This run uses the IHP SG13G2 PDK with a modified .lib file. The gates' delay, capacitance and power values were changed, so the results differ from those of the original IHP SG13G2. The other PDK files (.lef, .gds, wire RC) are unchanged.

<file path="src/rtl/lsu_ctrl.sv">
// Load/store control unit: one request per handshake, address/alignment/range checks, one-cycle memory access, extended load response.
// Define LSU_MISALIGN_TRAP_EN to turn misaligned effective addresses into exception 01 instead of letting them reach memory.
module lsu_ctrl #(
    parameter int ADDR_W = 12
) (
    input  logic              clk,
    input  logic              rst,
    input  logic              req_valid,
    output logic              req_ready,
    input  logic              req_we,
    input  logic [2:0]        req_funct3,
    input  logic [63:0]       req_base,
    input  logic [11:0]       req_imm,
    input  logic [63:0]       req_wdata,
    input  logic [4:0]        req_rd,
    output logic              resp_valid,
    input  logic              resp_ready,
    output logic [63:0]       resp_data,
    output logic [4:0]        resp_rd,
    output logic [1:0]        resp_exc,
    output logic [63:0]       resp_badaddr,
    output logic [ADDR_W-1:0] mem_addr,
    output logic [63:0]       mem_dataw,
    output logic [1:0]        mem_word,
    output logic              mem_rw,
    input  logic [63:0]       mem_datar
);

    typedef enum logic [1:0] {IDLE, ACCESS, RESP} state_t;

    state_t state, state_nxt;

    logic signed [63:0] imm_sx_p0;
    logic [63:0]        ea_p0;

    logic        we_p1;
    logic [2:0]  f3_p1;
    logic [63:0] ea_p1;
    logic [63:0] wdata_p1;
    logic [4:0]  rd_p1;

    logic [3:0]        size_p1;
    logic [ADDR_W:0]   last_byte_p1;
    logic              illegal_p1;
    logic              misal_p1;
    logic              fault_p1;
    logic [1:0]        exc_p1;

    function automatic logic [63:0] load_ext(input logic [63:0] raw, input logic [2:0] f3);
        logic sx;
        sx = ~f3[2];
        case (f3[1:0])
            2'b00:   return {{56{sx & raw[7]}},  raw[7:0]};
            2'b01:   return {{48{sx & raw[15]}}, raw[15:0]};
            2'b10:   return {{32{sx & raw[31]}}, raw[31:0]};
            default: return raw;
        endcase
    endfunction

    // ---- p0: request accept, effective address
    assign imm_sx_p0 = 64'(signed'(req_imm));
    assign ea_p0     = req_base + imm_sx_p0;

    always_ff @(posedge clk) begin
        if (state == IDLE && req_valid) begin
            we_p1    <= req_we;
            f3_p1    <= req_funct3;
            ea_p1    <= ea_p0;
            wdata_p1 <= req_wdata;
            rd_p1    <= req_rd;
        end
    end

    // ---- p1: classification and memory access
    assign size_p1      = 4'd1 << f3_p1[1:0];
    assign last_byte_p1 = {1'b0, ea_p1[ADDR_W-1:0]} + (ADDR_W+1)'(size_p1) - (ADDR_W+1)'(1);
    assign illegal_p1   = we_p1 ? f3_p1[2] : (&f3_p1);
    assign fault_p1     = (|ea_p1[63:ADDR_W]) | last_byte_p1[ADDR_W];

`ifdef LSU_MISALIGN_TRAP_EN
    logic [2:0] align_mask_p1;
    assign align_mask_p1 = 3'(size_p1 - 4'd1);
    assign misal_p1      = |(ea_p1[2:0] & align_mask_p1);
`else
    assign misal_p1 = 1'b0;
`endif

    always_comb begin
        exc_p1 = 2'b00;
        if (illegal_p1)    exc_p1 = 2'b11;
        else if (misal_p1) exc_p1 = 2'b01;
        else if (fault_p1) exc_p1 = 2'b10;
    end

    always_ff @(posedge clk or posedge rst) begin
        if (rst) state <= IDLE;
        else     state <= state_nxt;
    end

    // Memory port is driven only while a legal access is in flight, so reset clears it at once.
    always_comb begin
        state_nxt = state;
        req_ready = 1'b0;
        mem_addr  = '0;
        mem_dataw = '0;
        mem_word  = 2'b00;
        mem_rw    = 1'b0;
        case (state)
            IDLE: begin
                req_ready = 1'b1;
                if (req_valid) state_nxt = ACCESS;
            end
            ACCESS: begin
                state_nxt = RESP;
                if (exc_p1 == 2'b00) begin
                    mem_addr  = ea_p1[ADDR_W-1:0];
                    mem_dataw = wdata_p1;
                    mem_word  = f3_p1[1:0];
                    mem_rw    = we_p1;
                end
            end
            RESP: begin
                if (resp_ready) state_nxt = IDLE;
            end
            default: state_nxt = IDLE;
        endcase
    end

    // ---- p2: response hold
    assign resp_valid = (state == RESP);

    always_ff @(posedge clk or posedge rst) begin
        if (rst) begin
            resp_data    <= '0;
            resp_rd      <= '0;
            resp_exc     <= 2'b00;
            resp_badaddr <= '0;
        end else if (state == ACCESS) begin
            resp_rd  <= rd_p1;
            resp_exc <= exc_p1;
            if (exc_p1 != 2'b00) begin
                resp_data    <= '0;
                resp_badaddr <= ea_p1;
            end else begin
                resp_data    <= we_p1 ? 64'd0 : load_ext(mem_datar, f3_p1);
                resp_badaddr <= '0;
            end
        end
    end

endmodule
</file>
<file path="config.mk">
export PLATFORM = ihp-sg13g2
export DESIGN_NAME = lsu_ctrl
export DESIGN_NICKNAME = d
export VERILOG_FILES = /design/src/rtl/lsu_ctrl.sv
export SDC_FILE = /design/constraint.sdc
export NUM_CORES = 1
export LEC_CHECK = 0
export BUFFER_PORTS_ARGS = -buffer_cell sg13g2_buf_2
export CAP_MARGIN = 10
export CORE_AREA = 17 17 306 237
export DETAILED_ROUTE_END_ITERATION = 7
export DIE_AREA = 0 0 323 254
export HOLD_SLACK_MARGIN = 0.08
export LIB_FILES = /design/modified/sg13g2_stdcell_typ_1p20V_25C.lib
export PLACE_DENSITY = 0.68
export SLEW_MARGIN = 20
export SYNTH_ARGS = -nofsm -noshare
export SYNTH_HDL_FRONTEND = slang
export SYNTH_SLANG_ARGS = --single-unit
</file>
<file path="constraint.sdc">
create_clock -name clk -period 5.4 [get_ports clk]
set_input_delay 1.08 -clock clk [delete_from_list [all_inputs] [get_ports clk]]
set_output_delay 1.08 -clock clk [all_outputs]
set_load 0.05 [all_outputs]
</file>
<file path="ihp-sg13g2_excerpts/config.mk">
# Some lines of ihp-sg13g2/config.mk
# A value set with ?= is a default, which the design's own settings replace.
export DONT_USE_CELLS += \
sg13g2_lgcp_1 \
sg13g2_sighold \
sg13g2_slgcp_1 \
sg13g2_dfrbp_2
export IO_PLACER_V ?= Metal2
export IO_PLACER_H ?= Metal3
export MIN_ROUTING_LAYER    ?= Metal2
export MAX_ROUTING_LAYER    ?= Metal5
</file>
<file path="ihp-sg13g2_excerpts/tech.lef">
# Some lines of ihp-sg13g2/lef/sg13g2_tech.lef
LAYER Metal1
  TYPE ROUTING ;
  DIRECTION HORIZONTAL ;
  PITCH 0.42 ;
  WIDTH 0.16 ;
END Metal1
LAYER Metal2
  TYPE ROUTING ;
  DIRECTION VERTICAL ;
  PITCH 0.48 ;
  WIDTH 0.20 ;
END Metal2
LAYER Metal3
  TYPE ROUTING ;
  DIRECTION HORIZONTAL ;
  PITCH 0.42 ;
  WIDTH 0.20 ;
END Metal3
LAYER Metal4
  TYPE ROUTING ;
  DIRECTION VERTICAL ;
  PITCH 0.48 ;
  WIDTH 0.20 ;
END Metal4
LAYER Metal5
  TYPE ROUTING ;
  DIRECTION HORIZONTAL ;
  PITCH 0.42 ;
  WIDTH 0.20 ;
END Metal5
# Some lines of ihp-sg13g2/lef/sg13g2_stdcell.lef
SITE CoreSite
  CLASS CORE ;
  SIZE 0.48 BY 3.78 ;
END CoreSite
</file>
<file path="ihp-sg13g2_excerpts/setRC.tcl">
# Some lines of ihp-sg13g2/setRC.tcl
# kohm/um and pF/um, for estimates until the routed wires are extracted.
set_layer_rc -layer Metal2 -resistance 2.53519E-03 -capacitance 1.69121E-04
set_layer_rc -layer Metal3 -resistance 1.54329E-03 -capacitance 1.82832E-04
set_layer_rc -layer Metal4 -resistance 6.31424E-04 -capacitance 1.66454E-04
set_layer_rc -layer Metal5 -resistance 6.84051E-04 -capacitance 8.57431E-05
set_wire_rc -signal -resistance 2.07259E-03 -capacitance 1.73072E-04
set_wire_rc -clock -resistance 2.48603E-03 -capacitance 1.44812E-04
</file>
<file path="ihp-sg13g2_excerpts/modified/cells.lib">
/* Modified .lib (not the original IHP SG13G2 values) */
/* Excerpt of the modified library that the flow read. Cells: for some kinds of gate, the type with
   the most instances after synthesis of run 1. It also covers part of the worst setup path after
   synthesis of run 1. Some of that path's arcs have their delay table, with only the index points
   near the path's slews and loads. Where several tables fit an arc's edges, the slowest sets its
   delay; tables that set no delay on this path are left out. Further tables are examples, with
   their first few index points only. Everything else is left out. */
/* /design/modified/sg13g2_stdcell_typ_1p20V_25C.lib (modified) */
library (sg13g2_stdcell_typ_1p20V_25C) {
  delay_model : table_lookup;
  capacitive_load_unit (1,pf);
  leakage_power_unit : "1pW";
  time_unit : "1ns";
  voltage_unit : "1V";
  nom_voltage : 1.2;
  power_lut_template (POWER_7x7ds1) {
    variable_1 : input_transition_time;
    variable_2 : total_output_net_capacitance;
  }
  lu_table_template (TIMING_DELAY_7x7ds1) {
    variable_1 : input_net_transition;
    variable_2 : total_output_net_capacitance;
  }
  power_lut_template (passive_POWER_7x1ds1) {
    variable_1 : input_transition_time;
  }
  cell (sg13g2_a21oi_1) {
    area : 9.072;
    cell_leakage_power : 72.1205;
    pin (Y) {
      direction : "output";
      function : "!((A1*A2)+B1)";
      max_capacitance : 0.3;
    }
    pin (A1) {
      direction : "input";
      capacitance : 0.00310434;
    }
    pin (A2) {
      direction : "input";
      capacitance : 0.00314097;
    }
    pin (B1) {
      direction : "input";
      capacitance : 0.00296464;
    }
  }
  cell (sg13g2_a221oi_1) {
    area : 14.5152;
    pin (Y) {
      direction : "output";
      function : "!((A1*A2)+(B1*B2)+C1)";
      max_capacitance : 0.3;
      timing () {
        related_pin : "B2";
        timing_sense : negative_unate;
        timing_type : combinational;
        when : "(A1 * !A2 * B1 * !C1)";
        cell_rise (TIMING_DELAY_7x7ds1) {
          index_1 ("0.0186, 0.0966");
          index_2 ("0.001, 0.0234, 0.039");
          values ( \
            "0.11485, 0.328383, 0.475244", \
            "0.145806, 0.361221, 0.508438" \
          );
        }
      }
    }
    pin (A1) {
      direction : "input";
      capacitance : 0.00305555;
    }
    pin (A2) {
      direction : "input";
      capacitance : 0.00309254;
    }
    pin (B1) {
      direction : "input";
      capacitance : 0.00301227;
    }
    pin (B2) {
      direction : "input";
      capacitance : 0.00311121;
    }
    pin (C1) {
      direction : "input";
      capacitance : 0.00294158;
    }
  }
  cell (sg13g2_and2_1) {
    area : 9.072;
    cell_leakage_power : 118.345;
    pin (X) {
      direction : "output";
      function : "(A*B)";
      max_capacitance : 0.3;
    }
    pin (A) {
      direction : "input";
      capacitance : 0.00203405;
    }
    pin (B) {
      direction : "input";
      capacitance : 0.0020289;
    }
  }
  cell (sg13g2_and4_1) {
    area : 14.5152;
    pin (X) {
      direction : "output";
      function : "(A*B*C*D)";
      max_capacitance : 0.3;
      timing () {
        related_pin : "D";
        timing_sense : positive_unate;
        timing_type : combinational;
        cell_rise (TIMING_DELAY_7x7ds1) {
          index_1 ("0.0186, 0.0966");
          index_2 ("0.001, 0.0234");
          values ( \
            "0.114529, 0.182462", \
            "0.137448, 0.205695" \
          );
        }
      }
    }
    pin (A) {
      direction : "input";
      capacitance : 0.00189582;
    }
    pin (B) {
      direction : "input";
      capacitance : 0.00199663;
    }
    pin (C) {
      direction : "input";
      capacitance : 0.00199295;
    }
    pin (D) {
      direction : "input";
      capacitance : 0.00199932;
    }
  }
  cell (sg13g2_buf_1) {
    area : 7.2576;
    cell_leakage_power : 144.515;
    pin (X) {
      direction : "output";
      function : "A";
      max_capacitance : 0.3;
      internal_power () {
        related_pin : "A";
        rise_power (POWER_7x7ds1) {
          index_1 ("0.0186, 0.0966, 0.174");
          index_2 ("0.001, 0.0234");
          values ( \
            "0.00462868, 0.00496078", \
            "0.00440887, 0.00468108", \
            "0.00443964, 0.00463933" \
          );
        }
      }
    }
    pin (A) {
      direction : "input";
      capacitance : 0.00205968;
    }
  }
  cell (sg13g2_buf_4) {
    area : 14.5152;
    pin (X) {
      direction : "output";
      function : "A";
      max_capacitance : 1.2;
      timing () {
        related_pin : "A";
        timing_sense : positive_unate;
        timing_type : combinational;
        cell_rise (TIMING_DELAY_7x7ds1) {
          index_1 ("0.0186, 0.0966");
          index_2 ("0.001, 0.0936, 0.156");
          values ( \
            "0.0659023, 0.136219, 0.177159", \
            "0.104683, 0.176099, 0.216827" \
          );
        }
      }
    }
    pin (A) {
      direction : "input";
      capacitance : 0.00336896;
    }
  }
  cell (sg13g2_dfrbpq_1) {
    area : 48.9888;
    cell_leakage_power : 444.149;
    pin (Q) {
      direction : "output";
      function : "IQ";
      max_capacitance : 0.3;
      timing () {
        related_pin : "CLK";
        timing_sense : non_unate;
        timing_type : rising_edge;
        cell_rise (TIMING_DELAY_7x7ds1) {
          index_1 ("0.0186, 0.0966, 0.174");
          index_2 ("0.001, 0.0234, 0.039");
          values ( \
            "0.164128, 0.232634, 0.278116", \
            "0.203577, 0.272687, 0.318291", \
            "0.23053, 0.299513, 0.345105" \
          );
        }
      }
    }
    pin (CLK) {
      direction : "input";
      capacitance : 0.00285277;
      internal_power () {
        rise_power (passive_POWER_7x1ds1) {
          index_1 ("0.0186, 0.0966, 0.174");
          values ( \
            "0.0113782, 0.0109803, 0.0110075" \
          );
        }
      }
    }
    pin (D) {
      direction : "input";
      capacitance : 0.00146221;
    }
    pin (RESET_B) {
      direction : "input";
      capacitance : 0.00523926;
    }
    ff (IQ,IQN) {
      clear : "RESET_B'";
      clocked_on : "CLK";
      next_state : "D";
    }
  }
  cell (sg13g2_inv_1) {
    area : 5.4432;
    cell_leakage_power : 49.1425;
    pin (Y) {
      direction : "output";
      function : "!(A)";
      max_capacitance : 0.3;
    }
    pin (A) {
      direction : "input";
      capacitance : 0.00318287;
    }
  }
  cell (sg13g2_inv_2) {
    area : 7.2576;
    pin (Y) {
      direction : "output";
      function : "!(A)";
      max_capacitance : 0.6;
      timing () {
        related_pin : "A";
        timing_sense : negative_unate;
        timing_type : combinational;
        cell_fall (TIMING_DELAY_7x7ds1) {
          index_1 ("0.0966, 0.174, 0.3294");
          index_2 ("0.001, 0.0468");
          values ( \
            "0.0383243, 0.131319", \
            "0.0481177, 0.169333", \
            "0.0604047, 0.226101" \
          );
        }
      }
    }
    pin (A) {
      direction : "input";
      capacitance : 0.00629912;
    }
  }
  cell (sg13g2_mux2_1) {
    area : 18.144;
    cell_leakage_power : 261.119;
    pin (X) {
      direction : "output";
      function : "(!S*A0)+(S*A1)";
      max_capacitance : 0.3;
      timing () {
        related_pin : "A0";
        timing_sense : positive_unate;
        timing_type : combinational;
        cell_rise (TIMING_DELAY_7x7ds1) {
          index_1 ("0.0186, 0.0966");
          index_2 ("0.001, 0.0234, 0.039");
          values ( \
            "0.06221, 0.117818, 0.152772", \
            "0.0901744, 0.146045, 0.181074" \
          );
        }
      }
      internal_power () {
        related_pin : "S";
        rise_power (POWER_7x7ds1) {
          index_1 ("0.0186, 0.0966, 0.174");
          index_2 ("0.001, 0.0234");
          values ( \
            "0.0084414, 0.00879535", \
            "0.00835645, 0.00869246", \
            "0.00832743, 0.0085976" \
          );
        }
      }
    }
    pin (A0) {
      direction : "input";
      capacitance : 0.00275274;
    }
    pin (A1) {
      direction : "input";
      capacitance : 0.00285576;
    }
    pin (S) {
      direction : "input";
      capacitance : 0.00499981;
    }
  }
  cell (sg13g2_nand2_1) {
    area : 7.2576;
    cell_leakage_power : 50.3723;
    pin (Y) {
      direction : "output";
      function : "!(A*B)";
      max_capacitance : 0.3;
    }
    pin (A) {
      direction : "input";
      capacitance : 0.00331882;
    }
    pin (B) {
      direction : "input";
      capacitance : 0.00342484;
    }
  }
  cell (sg13g2_nand4_1) {
    area : 10.8864;
    pin (Y) {
      direction : "output";
      function : "!(A*B*C*D)";
      max_capacitance : 0.3;
      timing () {
        related_pin : "C";
        timing_sense : negative_unate;
        timing_type : combinational;
        cell_fall (TIMING_DELAY_7x7ds1) {
          index_1 ("0.0186, 0.0966");
          index_2 ("0.001, 0.0234");
          values ( \
            "0.0863168, 0.280254", \
            "0.114276, 0.312941" \
          );
        }
      }
    }
    pin (A) {
      direction : "input";
      capacitance : 0.00330168;
    }
    pin (B) {
      direction : "input";
      capacitance : 0.00346189;
    }
    pin (C) {
      direction : "input";
      capacitance : 0.00348343;
    }
    pin (D) {
      direction : "input";
      capacitance : 0.00344924;
    }
  }
  cell (sg13g2_nor3_1) {
    area : 9.072;
    cell_leakage_power : 76.0673;
    pin (Y) {
      direction : "output";
      function : "!(A+B+C)";
      max_capacitance : 0.3;
      timing () {
        related_pin : "A";
        timing_sense : negative_unate;
        timing_type : combinational;
        cell_rise (TIMING_DELAY_7x7ds1) {
          index_1 ("0.0186, 0.0966");
          index_2 ("0.001, 0.0234, 0.039");
          values ( \
            "0.0736959, 0.264578, 0.395656", \
            "0.0982464, 0.290865, 0.422354" \
          );
        }
      }
    }
    pin (A) {
      direction : "input";
      capacitance : 0.00343252;
    }
    pin (B) {
      direction : "input";
      capacitance : 0.00344538;
    }
    pin (C) {
      direction : "input";
      capacitance : 0.00330459;
    }
  }
  cell (sg13g2_o21ai_1) {
    area : 9.072;
    cell_leakage_power : 102.578;
    pin (Y) {
      direction : "output";
      function : "!((A1+A2)*B1)";
      max_capacitance : 0.3;
      timing () {
        related_pin : "A1";
        timing_sense : negative_unate;
        timing_type : combinational;
        cell_fall (TIMING_DELAY_7x7ds1) {
          index_1 ("0.0966, 0.174");
          index_2 ("0.001, 0.0234, 0.039");
          values ( \
            "0.0929795, 0.224225, 0.307003", \
            "0.114155, 0.261998, 0.348047" \
          );
        }
      }
    }
    pin (A1) {
      direction : "input";
      capacitance : 0.00357384;
    }
    pin (A2) {
      direction : "input";
      capacitance : 0.00354104;
    }
    pin (B1) {
      direction : "input";
      capacitance : 0.00340221;
    }
  }
  cell (sg13g2_or4_1) {
    area : 14.5152;
    cell_leakage_power : 75.7065;
    pin (X) {
      direction : "output";
      function : "(A+B+C+D)";
      max_capacitance : 0.3;
      timing () {
        related_pin : "A";
        timing_sense : positive_unate;
        timing_type : combinational;
        cell_rise (TIMING_DELAY_7x7ds1) {
          index_1 ("0.0186, 0.0966, 0.174");
          index_2 ("0.001, 0.0234");
          values ( \
            "0.063497, 0.12896", \
            "0.103992, 0.169311", \
            "0.131975, 0.198455" \
          );
        }
      }
    }
    pin (A) {
      direction : "input";
      capacitance : 0.00248434;
    }
    pin (B) {
      direction : "input";
      capacitance : 0.00239726;
    }
    pin (C) {
      direction : "input";
      capacitance : 0.00236581;
    }
    pin (D) {
      direction : "input";
      capacitance : 0.002287;
    }
  }
  cell (sg13g2_tiehi) {
    area : 7.2576;
    cell_leakage_power : 62.7114;
    pin (L_HI) {
      direction : "output";
      function : "1";
    }
  }
  cell (sg13g2_xnor2_1) {
    area : 14.5152;
    cell_leakage_power : 194.767;
    pin (Y) {
      direction : "output";
      function : "!(A^B)";
      max_capacitance : 0.3;
      timing () {
        related_pin : "B";
        timing_sense : positive_unate;
        timing_type : combinational;
        when : "A";
        cell_fall (TIMING_DELAY_7x7ds1) {
          index_1 ("0.0186, 0.0966");
          index_2 ("0.001, 0.0234");
          values ( \
            "0.108629, 0.246417", \
            "0.156977, 0.298408" \
          );
        }
      }
    }
    pin (A) {
      direction : "input";
      capacitance : 0.00685858;
    }
    pin (B) {
      direction : "input";
      capacitance : 0.00620774;
    }
  }
}
</file>
Results with the modified .lib:
### Use of the excerpt's cells after synthesis of run 1

Instances and area:

| library cell | count | area (sq um) |
|---|---|---|
| dfrbpq_1 | 274 | 13,422.9 |
| buf_1 | 178 | 1,291.9 |
| mux2_1 | 153 | 2,776.0 |
| o21ai_1 | 139 | 1,261.0 |
| nand2_1 | 138 | 1,001.5 |
| a21oi_1 | 99 | 898.1 |
| and2_1 | 96 | 870.9 |
| nor3_1 | 73 | 662.3 |
| xnor2_1 | 54 | 783.8 |
| inv_1 | 50 | 272.2 |
| nand4_1 | 27 | 293.9 |
| or4_1 | 13 | 188.7 |
| and4_1 | 8 | 116.1 |
| a221oi_1 | 6 | 87.1 |
| buf_4 | 3 | 43.5 |
| inv_2 | 1 | 7.3 |
| tiehi | 1 | 7.3 |
| other types (19) | 370 | 3,976.4 |
| all cells | 1,683 | 27,961.0 |

### Slew, load and delay along the worst setup path after synthesis of run 1

No wires, ideal clock.

| start of the path | value |
|---|---|
| path type | input port to flip-flop |
| input arrival | 1.0800 ns |

Arc by arc:

| library cell | pins | edge in and out | input slew (ns) | fanout | load capacitance (pF) | cell delay (ns) |
|---|---|---|---|---|---|---|
| buf_2 | A -> X | rise -> rise | 0.0000 | 8 | 0.0267 | 0.0803 |
| and4_1 | D -> X | rise -> rise | 0.0600 | 1 | 0.0024 | 0.1310 |
| buf_2 | A -> X | rise -> rise | 0.0303 | 4 | 0.0128 | 0.0742 |
| nand4_1 | D -> Y | rise -> fall | 0.0356 | 1 | 0.0030 | 0.1143 |
| a221oi_1 | B2 -> Y | fall -> rise | 0.0897 | 3 | 0.0134 | 0.2618 |
| inv_2 | A -> Y | rise -> fall | 0.2527 | 1 | 0.0033 | 0.0617 |
| o21ai_1 | A2 -> Y | fall -> rise | 0.0486 | 1 | 0.0035 | 0.1114 |
| buf_4 | A -> X | rise -> rise | 0.0959 | 5 | 0.0166 | 0.1163 |
| nand4_1 | C -> Y | rise -> fall | 0.0343 | 3 | 0.0081 | 0.1538 |
| a21o_1 | A1 -> X | fall -> fall | 0.1421 | 2 | 0.0063 | 0.1597 |
| a22oi_1 | B2 -> Y | fall -> rise | 0.0407 | 3 | 0.0111 | 0.1255 |
| o21ai_1 | A1 -> Y | rise -> fall | 0.1423 | 1 | 0.0062 | 0.1381 |
| xnor2_1 | B -> Y | fall -> fall | 0.0872 | 1 | 0.0033 | 0.1659 |
| o21ai_1 | A2 -> Y | fall -> rise | 0.0669 | 1 | 0.0014 | 0.1016 |

| at the end point | value |
|---|---|
| arrival | 2.8757 ns |
| data required time | 5.2597 ns |
| setup slack | 2.3840 ns |

Results with the modified .lib:
==> results.ini, run 1 <==
[global_routing]
grt.total_usage_pct = 10.9
grt_start_max_net_pins = 9
grt_pass1_wl_mm = 105
gr-total-overflow = 0
first_global_vias = 14275
antenna_found_initial = 0

[run_status]
status = finished, final reports clean

[final_layout]
drive_gt1_share_pct = 22.0
antenna_cells = 0
nets = 2461
final_common_cell = buf_2
area_delta_synth_final_pct = 23.8
layout_common_cells = buf_2 (432), dfrbpq_1 (274), buf_1 (157), mux2_1 (153), o21ai_1 (139)

[pwr]
pwr-share-clk_pct = 22.3
p_leak_uw = 2.07
p_total_uw = 7810
combPwrFrac_pct = 23.8
p_sw_uw = 2150
switching_share_pct = 27.5
p_seq_share_pct = 53.9
peakVddDrop_mv = 4.14
power_density_nw_per_um2 = 226
power.internal_uw = 5660

[yosys]
ys.warnings.count = 1
synth_top_area_cell = dfrbpq_1
syn_inst = 1683
syn_area_per_cell_sq_um = 16.6
syn_area_sq_um = 28000
synth_cell_types = 36
synth.area.top_cells = dfrbpq_1 (48%), mux2_1 (9.9%), buf_1 (4.6%)
synth_top_area_share_pct = 48.0
synth_seq_cells = 274
yosysSeqAreaShare_pct = 48.0

[clock_tree]
tritoncts = done
clock_latency_ns = 0.24
cts.sinks = 274
cts-root-buf = buf_16
cts_setup_buffers = 0
cts-resized-gates = 0
htreeDepth = 3
cts_buffers = 44
cts_max_path_buffers = 3
path_clk_slew_ns = 0.02
ctsHoldBuffers = 0

[worst_hold_path]
hold_depth = 1
hold_end = wdata_p1[44]$_DFFE_PP_
holdCritStartpoint = wdata_p1[44]$_DFFE_PP_
hold_path.class = flip-flop to flip-flop

[floorplan]
die_w_um = 323
core_area_sq_um = 62200
fp.dieArea_sq_um = 82000
fp.dieH_um = 254
num_io_pins = 433
taps = 0
rows = 57
start_util_pct = 45.0

[run]
maxCapViolCount = 0

[routing]
metal2_length_mm = 35.2
wire_per_inst_um = 31.7
wl_metal4_mm = 2.12
top_layer = Metal5
wl_metal3_mm = 33.7
via_count = 13618
antenna_left = 0
dr.pass1.iters = 5
drc = 0
drt_iter0_markers = 676
vias_per_cell = 6.06
routed_wl_mm = 71.2

[setup_path]
cp-start-kind = flip-flop
endpoint_kind = output port
r2r_setup_slack_ns = 2.56
r2r-end = resp_data[58]$_DFFE_PP0P_
required_ns = 4.32
worst-setup-path-type = flip-flop to output port
worstPathArrival_ns = 2.96
cpMostUsedCell = buf_1
max_stage_delay_ns = 0.46
crit_chain = nor4_1 > nand4_1 > nor4_1 > nand2_1 > nor2_1 > buf_1 > buf_1 > buf_1 > buf_1 > and2_1 > buf_2
crit_fanout = 8
r2r-start = ea_p1[40]$_DFFE_PP_
cpMaxStageDelayCell = nor4_1
ff2ff_path_depth = 11

[sta]
fin_hold_ws_ns = 0.299
maxSlewHeadroom_pct = 72.5
finalCritPeriodShare_pct = 74.8
fin_setup_tns_ns = 0
finalSetupViolations = 0
drv_fanout = 0
fmax_mhz = 248
final_max_slew_viol_count = 0
rsz0062_at_grt = false
hold_viol_final = 0
worst-slew-pin-transition_ns = 0.689
clock_skew_ns = 0.00741
period_needed_ns = 4.04

[place]
port_buffers = 432
globalplace.congestion = 0.547
hpwl_mm = 58.6

layout make-up:
class,instances,area [sq um]
sequential,274,13400
fill,3408,27500
tie,137,994
multi-input combinational,1147,12600
timing repair buffer,589,5060
clock buffer,50,2270
inverter,51,279
flip-flops by register name, summed over array words and instances, names as in the netlist:
register,cells
resp_data,64
rd_p1,5
wdata_p1,64
resp_rd,5
we_p1,1
resp_badaddr,64
state,2
resp_exc,2
f3_p1,3
ea_p1,64
worst max-delay path by stage:
stage	startpoint	depth (start not counted)	slack, ns	to
floorplan	rst	1	1.39	resp_badaddr[0]$_DFFE_PP0P_
global placement	req_imm[0]	12	1.68	ea_p1[52]$_DFFE_PP_
detailed placement	req_imm[0]	12	1.60	ea_p1[52]$_DFFE_PP_
CTS	f3_p1[1]$_DFFE_PP_	12	1.33	mem_dataw[44]
global route	f3_p1[1]$_DFFE_PP_	12	1.01	mem_dataw[44]
finish	ea_p1[40]$_DFFE_PP_	11	1.36	mem_dataw[44]
power groups by stage:
stage | logic, uW | clock network (uW) | registers (uW)
floorplan | 1020 | 0 | 4480
global placement | 1830 | 0 | 4210
detailed placement | 1850 | 0 | 4240
CTS | 1870 | 1750 | 4220
global route | 2020 | 1830 | 4280
finish | 1860 | 1740 | 4210
worst max-delay path: cells and delay by family (launching register included):
kind / cells / cell delay [ns]
simple gates: 6 / 1.78
buf+inv: 5 / 0.72
flops: 1 / 0.23
metal layers:
layer   vias up  GRT usage (%)
Metal5        -         0.0587
Metal3      344           18.7
Metal2     6329           25.2
Metal4       11          0.159
Metal1     6934              -
kinds of logic (layout without fill, tap and decap cells):
logic type | count (synthesis) | after routing | synth area share, %
simple gates | 574 | 574 | 18.6
compound gates | 336 | 336 | 12.1
flops | 274 | 274 | 48.0
buf+inv | 261 | 690 | 6.95
mux | 153 | 153 | 9.93
xor+xnor | 84 | 84 | 4.36
other cells | 1 | 137 | 0.0260
stage by stage:
stage / worst slack [ns] / instance area (sq um) / cells / utilization [%]
final: 1.36 / 34600 / 2248 / 55.7
after global routing: 1.01 / 34600 / 2248 / 55.7
after CTS: 1.33 / 34600 / 2248 / 55.7
after detailed placement: 1.60 / 32300 / 2198 / 52.0
after global placement: 1.68 / 32300 / 2198 / 52.0
after floorplan: 1.39 / 28900 / 1819 / -
cell usage after synthesis (all sizes together):
cell,instances
nand4,27
a21oi,103
or3,8
dfrbpq,274
nor4,33
nor2,59
and2,96
or4,13
or2,12
inv,51
nand3b,9
xnor2,54
buf,210
nand3,51
tiehi,1
a22oi,20
nor3,79
mux2,153
and4,8
o21ai,139
a221oi,6
nand2,138
and3,4
nor2b,20
a21o,68
xor2,30
nand2b,17
(Power assumes the default switching activity.)
==> inputs of run 2 (changes only) <==
==> constraint.sdc (replaced) <==
create_clock -name clk -period 3.85 [get_ports clk]
set_input_delay 0.77 -clock clk [delete_from_list [all_inputs] [get_ports clk]]
set_output_delay 0.77 -clock clk [all_outputs]
set_load 0.05 [all_outputs]
Results with the modified .lib:
==> run 2 against run 1 <==
Net effect:
- clock skew rose by 0.0012 ns
- via count fell by 0.34%
- wire length fell by 1.9%
- critical path depth fell by 1
- largest cell class unchanged
==> results.ini, run 2 (synthesized netlist as in run 1, its figures left out) <==
[run_status]
status = finished, final reports clean

[setup_path]
worst-setup-path-type = flip-flop to output port
crit_chain = nor4_1 > nand4_1 > nor4_1 > nand2_1 > nor2_1 > buf_1 > buf_1 > buf_1 > and2_1 > buf_2
cpMostUsedCell = buf_1
endpoint_kind = output port
crit_fanout = 8
crit_buf_inv = 4
cp-start-kind = flip-flop
cpMaxStageDelayCell = nor4_1
required_ns = 3.08
max_stage_delay_ns = 0.36
worstPathArrival_ns = 2.59
r2r-start = ea_p1[30]$_DFFE_PP_
startpoint = ea_p1[30]$_DFFE_PP_
critPathTopFamily = simple AND/OR/NAND/NOR gates

[sta]
finalCritPeriodShare_pct = 87.4
maxSlewHeadroom_pct = 74.4
fin_ws_ns = 0.486
clock_skew_ns = 0.00863
finalSetupViolations = 0
drv_fanout = 0
fin_setup_tns_ns = 0
fmax_mhz = 297
rsz0062_at_grt = false
worst-slew-pin-transition_ns = 0.643
final_max_slew_viol_count = 0
hold_viol_final = 0
period_needed_ns = 3.36

[routing]
antenna_left = 0
via_count = 13572
vias_per_cell = 6.03
dr.pass1.iters = 4
drt_iter0_markers = 737
routed_wl_mm = 69.8
drc = 0
wire_per_inst_um = 31.0

[clock_tree]
cts-root-buf = buf_16
tritoncts = done
cts_max_path_buffers = 3
cts_setup_buffers = 0
cts-resized-gates = 0
ctsHoldBuffers = 0
clock_latency_ns = 0.24
htreeDepth = 3
cts_buffers = 44
path_clk_slew_ns = 0.02
cts.sinks = 274

[pwr]
switching_share_pct = 27.4
p_sw_uw = 2990
peakVddDrop_mv = 7.80
p_seq_share_pct = 54.1
combPwrFrac_pct = 23.8
power.internal_uw = 7940
p_total_uw = 10900
power_density_nw_per_um2 = 316
pwr-share-clk_pct = 22.2
p_leak_uw = 2.06

[floorplan]
start_util_pct = 45.0
core_area_sq_um = 62200
num_io_pins = 433
taps = 0
fp.dieArea_sq_um = 82000
fp.dieH_um = 254
die_w_um = 323
rows = 57

[final_layout]
nets = 2462
antenna_cells = 0
fill_cells = 3450
layout_common_cells = buf_2 (434), dfrbpq_1 (274), buf_1 (156), mux2_1 (153), o21ai_1 (139)
final_common_cell = buf_2
area_delta_synth_final_pct = 23.8
drive_gt1_share_pct = 22.1

[place]
dp_slack_ns = 0.509
globalplace.congestion = 0.538
port_buffers = 432
hpwl_mm = 58.0

[global_routing]
gr-total-overflow = 0
grt_start_max_net_pins = 9
grt.total_usage_pct = 10.7
grt_pass1_wl_mm = 103
metal3_usage_pct = 18.5
top_usage_layer = Metal2
first_global_vias = 14320
grtUsagemetal4_pct = 0.180
antenna_found_initial = 0
metal2_usage_pct = 24.7

[run]
maxCapViolCount = 0

[worst_hold_path]
hold_path.class = flip-flop to flip-flop
holdCritStartpoint = rd_p1[0]$_DFFE_PP_

run 2: final timing paths:
kind,slack (ns),to,depth (start not counted)
min in group asynchronous,0.95,resp_badaddr[55]$_DFFE_PP0P_,2
min,0.30,resp_rd[0]$_DFFE_PP0P_,1
max,0.49,mem_dataw[4],10
max reg2reg,1.30,resp_data[53]$_DFFE_PP0P_,10
max in group asynchronous,2.08,resp_badaddr[10]$_DFFE_PP0P_,6
min reg2reg,0.30,resp_rd[0]$_DFFE_PP0P_,1
run 2: final cells by class:
type	count	area, sq um	share of cell area [%]
flip-flops and latches	274	13400	38.8
multi-input cells	1147	12600	36.4
repair buffers	590	5070	14.6
clock buffers	50	2270	6.55
tie cells	137	994	2.87
inverters	51	279	0.807
run 2: per-layer routing:
metal   routed length [um]  part of all wire (%)
Metal3               33000                    47
Metal4                2200                   3.1
Metal5                  46                 0.066
Metal2               34600                    50
run 2: worst reg2reg max path, stage by stage (launching register included):
cell	delay (ns)
dfrbpq_1	0.21
nor4_1	0.36
nand4_1	0.30
nor4_1	0.31
nand2_1	0.24
or2_1	0.26
buf_1	0.18
buf_1	0.16
buf_1	0.16
nor3_1	0.14
a21o_1	0.11
run 2: through the flow:
stage | std cells | utilization [%] | cell area [sq um] | hold slack [ns]
CTS | 2249 | 55.7 | 34600 | 0.296
finish | 2249 | 55.7 | 34600 | 0.298
floorplan | 1819 | - | 28900 | 0.284
global route | 2249 | 55.7 | 34600 | 0.306
detailed placement | 2199 | 52.1 | 32400 | 0.293
global placement | 2199 | 52.1 | 32400 | 0.289
run 2: power by group through the flow:
stage,combinational [uW],sequential (uW),clock (uW)
2_1_floorplan,1420,6290,0
3_3_place_gp,2560,5930,0
3_5_place_dp,2590,5950,0
4_1_cts,2610,5930,2440
5_1_grt,2820,6010,2550
6_report,2600,5910,2420
==> inputs of run 3 (changes only) <==
--- a/config.mk
+++ b/config.mk
@@ -12,7 +12,7 @@
 export DIE_AREA = 0 0 323 254
 export HOLD_SLACK_MARGIN = 0.08
 export LIB_FILES = /design/modified/sg13g2_stdcell_typ_1p20V_25C.lib
-export PLACE_DENSITY = 0.68
+export PLACE_DENSITY = 0.7
 export SLEW_MARGIN = 20
 export SYNTH_ARGS = -nofsm -noshare
 export SYNTH_HDL_FRONTEND = slang
==> constraint.sdc (replaced) <==
create_clock -name clk -period 2.75 [get_ports clk]
set_input_delay 0.55 -clock clk [delete_from_list [all_inputs] [get_ports clk]]
set_output_delay 0.55 -clock clk [all_outputs]
set_load 0.05 [all_outputs]
Results with the modified .lib:
==> run 3 against run 2 <==
Net effect:
- worst hold slack gained 0.00059 ns
- clock skew is 0.0013 ns higher
- via count up 3.3%
- utilization up 0.88 points
- register-to-register slack worse by 0.92 ns
- first-iteration DRC count up 15%
- clock power is 40% higher
- sequential cell count unchanged
==> results.ini, run 3 (synthesized netlist as in run 1, its figures left out) <==
[run_status]
status = finished, final reports clean

[clock_tree]
tritoncts = done
cts_max_path_buffers = 3
cts_buffers = 44
path_clk_slew_ns = 0.02
htreeDepth = 3
cts.sinks = 274
clock_latency_ns = 0.24
cts-root-buf = buf_16

[global_routing]
grt_pass1_wl_mm = 106
first_global_vias = 14324
top_usage_layer = Metal2
grtUsagemetal4_pct = 0.118
grt.total_usage_pct = 11.1
antenna_found_initial = 0
metal2_usage_pct = 26.0
metal3_usage_pct = 18.7
grt_start_max_net_pins = 9
gr-total-overflow = 0

[sta]
fmax_mhz = 381
finalCritPeriodShare_pct = 95.5
fin_setup_tns_ns = 0
period_needed_ns = 2.63
clock_skew_ns = 0.00994
drv_fanout = 0
hold_viol_final = 0
rsz0062_at_grt = false
maxSlewHeadroom_pct = 83.5
finalSetupViolations = 0
worst-slew-pin-transition_ns = 0.415
final_max_slew_viol_count = 0

[pwr]
peakVddDrop_mv = 7.11
p_leak_uw = 2.04
power_density_nw_per_um2 = 438
p_total_uw = 15400

[final_layout]
fin_area_sq_um = 35200
layout_common_cells = buf_2 (446), dfrbpq_1 (274), buf_1 (195), mux2_1 (153), o21ai_1 (139)
antenna_cells = 0
final_common_cell = buf_2
nets = 2517
finish.utilization_pct = 56.6
drive_gt1_share_pct = 22.6
fill_cells = 3365
area_delta_synth_final_pct = 25.8
instances_no_fill = 2304

[setup_path]
worstPathArrival_ns = 2.72
crit_fanout = 7
required_ns = 2.84
cp-start-kind = input port
endpoint_kind = flip-flop
ff2ff_path_depth = 13
worst-setup-path-type = input port to flip-flop
r2r_setup_slack_ns = 0.38

[floorplan]
fp.dieArea_sq_um = 82000
die_w_um = 323
fp.dieH_um = 254
taps = 0
start_util_pct = 45.0
rows = 57
num_io_pins = 433
core_area_sq_um = 62200

[routing]
via_count = 14021
drt_iter0_markers = 846
drc = 0
vias_per_cell = 6.09
antenna_left = 0
routed_wl_mm = 72.2
wire_per_inst_um = 31.3
dr.pass1.iters = 5

[place]
port_buffers = 432
dp.cells = 2253
placed_area_sq_um = 32800
globalplace.congestion = 0.552
hpwl_mm = 59.5

[run]
maxCapViolCount = 0

[worst_hold_path]
hold_path.class = flip-flop to flip-flop
hold_depth = 1

==> run 3: layer usage <==
layer	vias to the layer above	wire, um
Metal1	7058	-
Metal2	6540	35700
Metal3	412	33600
Metal4	11	2740
Metal5	-	101
==> run 3: final timing paths <==
| path | from | to |
|---|---|---|
| min in group asynchronous | rst | resp_data[46]$_DFFE_PP0P_ |
| worst max register to register | ea_p1[23]$_DFFE_PP_ | resp_data[20]$_DFFE_PP0P_ |
| worst min register to register | wdata_p1[48]$_DFFE_PP_ | wdata_p1[48]$_DFFE_PP_ |
| max in group asynchronous | rst | resp_badaddr[47]$_DFFE_PP0P_ |
| worst min-delay path | wdata_p1[48]$_DFFE_PP_ | wdata_p1[48]$_DFFE_PP_ |
| worst max-delay path | req_base[2] | ea_p1[52]$_DFFE_PP_ |
==> run 3: power by group <==
group | switching (uW) | internal, uW
Sequential | 657 | 7640
Combinational | 2350 | 1350
Clock | 1250 | 2140
==> run 3: worst max-delay path, cell delays in order <==
cell	delay (ns)
buf_2	0.07
xnor2_1	0.20
nor2_1	0.11
a21oi_2	0.12
a221oi_1	0.14
buf_1	0.13
nor4_1	0.37
or4_1	0.21
nand4_1	0.13
buf_2	0.14
nor3_2	0.13
a22oi_1	0.12
xor2_1	0.18
o21ai_1	0.13
==> run 3: area by class of cell <==
cell class / instances / area (sq um) / share of cell area, %
inverter: 51 / 281 / 0.800
multi-input combinational: 1147 / 12700 / 36.0
timing repair buffer: 645 / 5540 / 15.7
sequential: 274 / 13400 / 38.2
tie: 137 / 994 / 2.83
clock buffer: 50 / 2270 / 6.45
==> run 3: per-stage QoR <==
step | hold slack [ns] | setup slack [ns]
floorplan | 0.284 | 0.264
global placement | 0.290 | -0.0661
detailed placement | 0.293 | -0.0450
CTS | 0.302 | 0.0185
global route | 0.306 | 0.0242
finish | 0.299 | 0.122
==> run 3: timing repair <==
action	CTS	global route
pin swaps	1	4
setup endpoints to repair	52	36
resized for setup	3	9
hold buffers	0	0
setup buffers	1	0
endpoints found under the hold margin	0	0
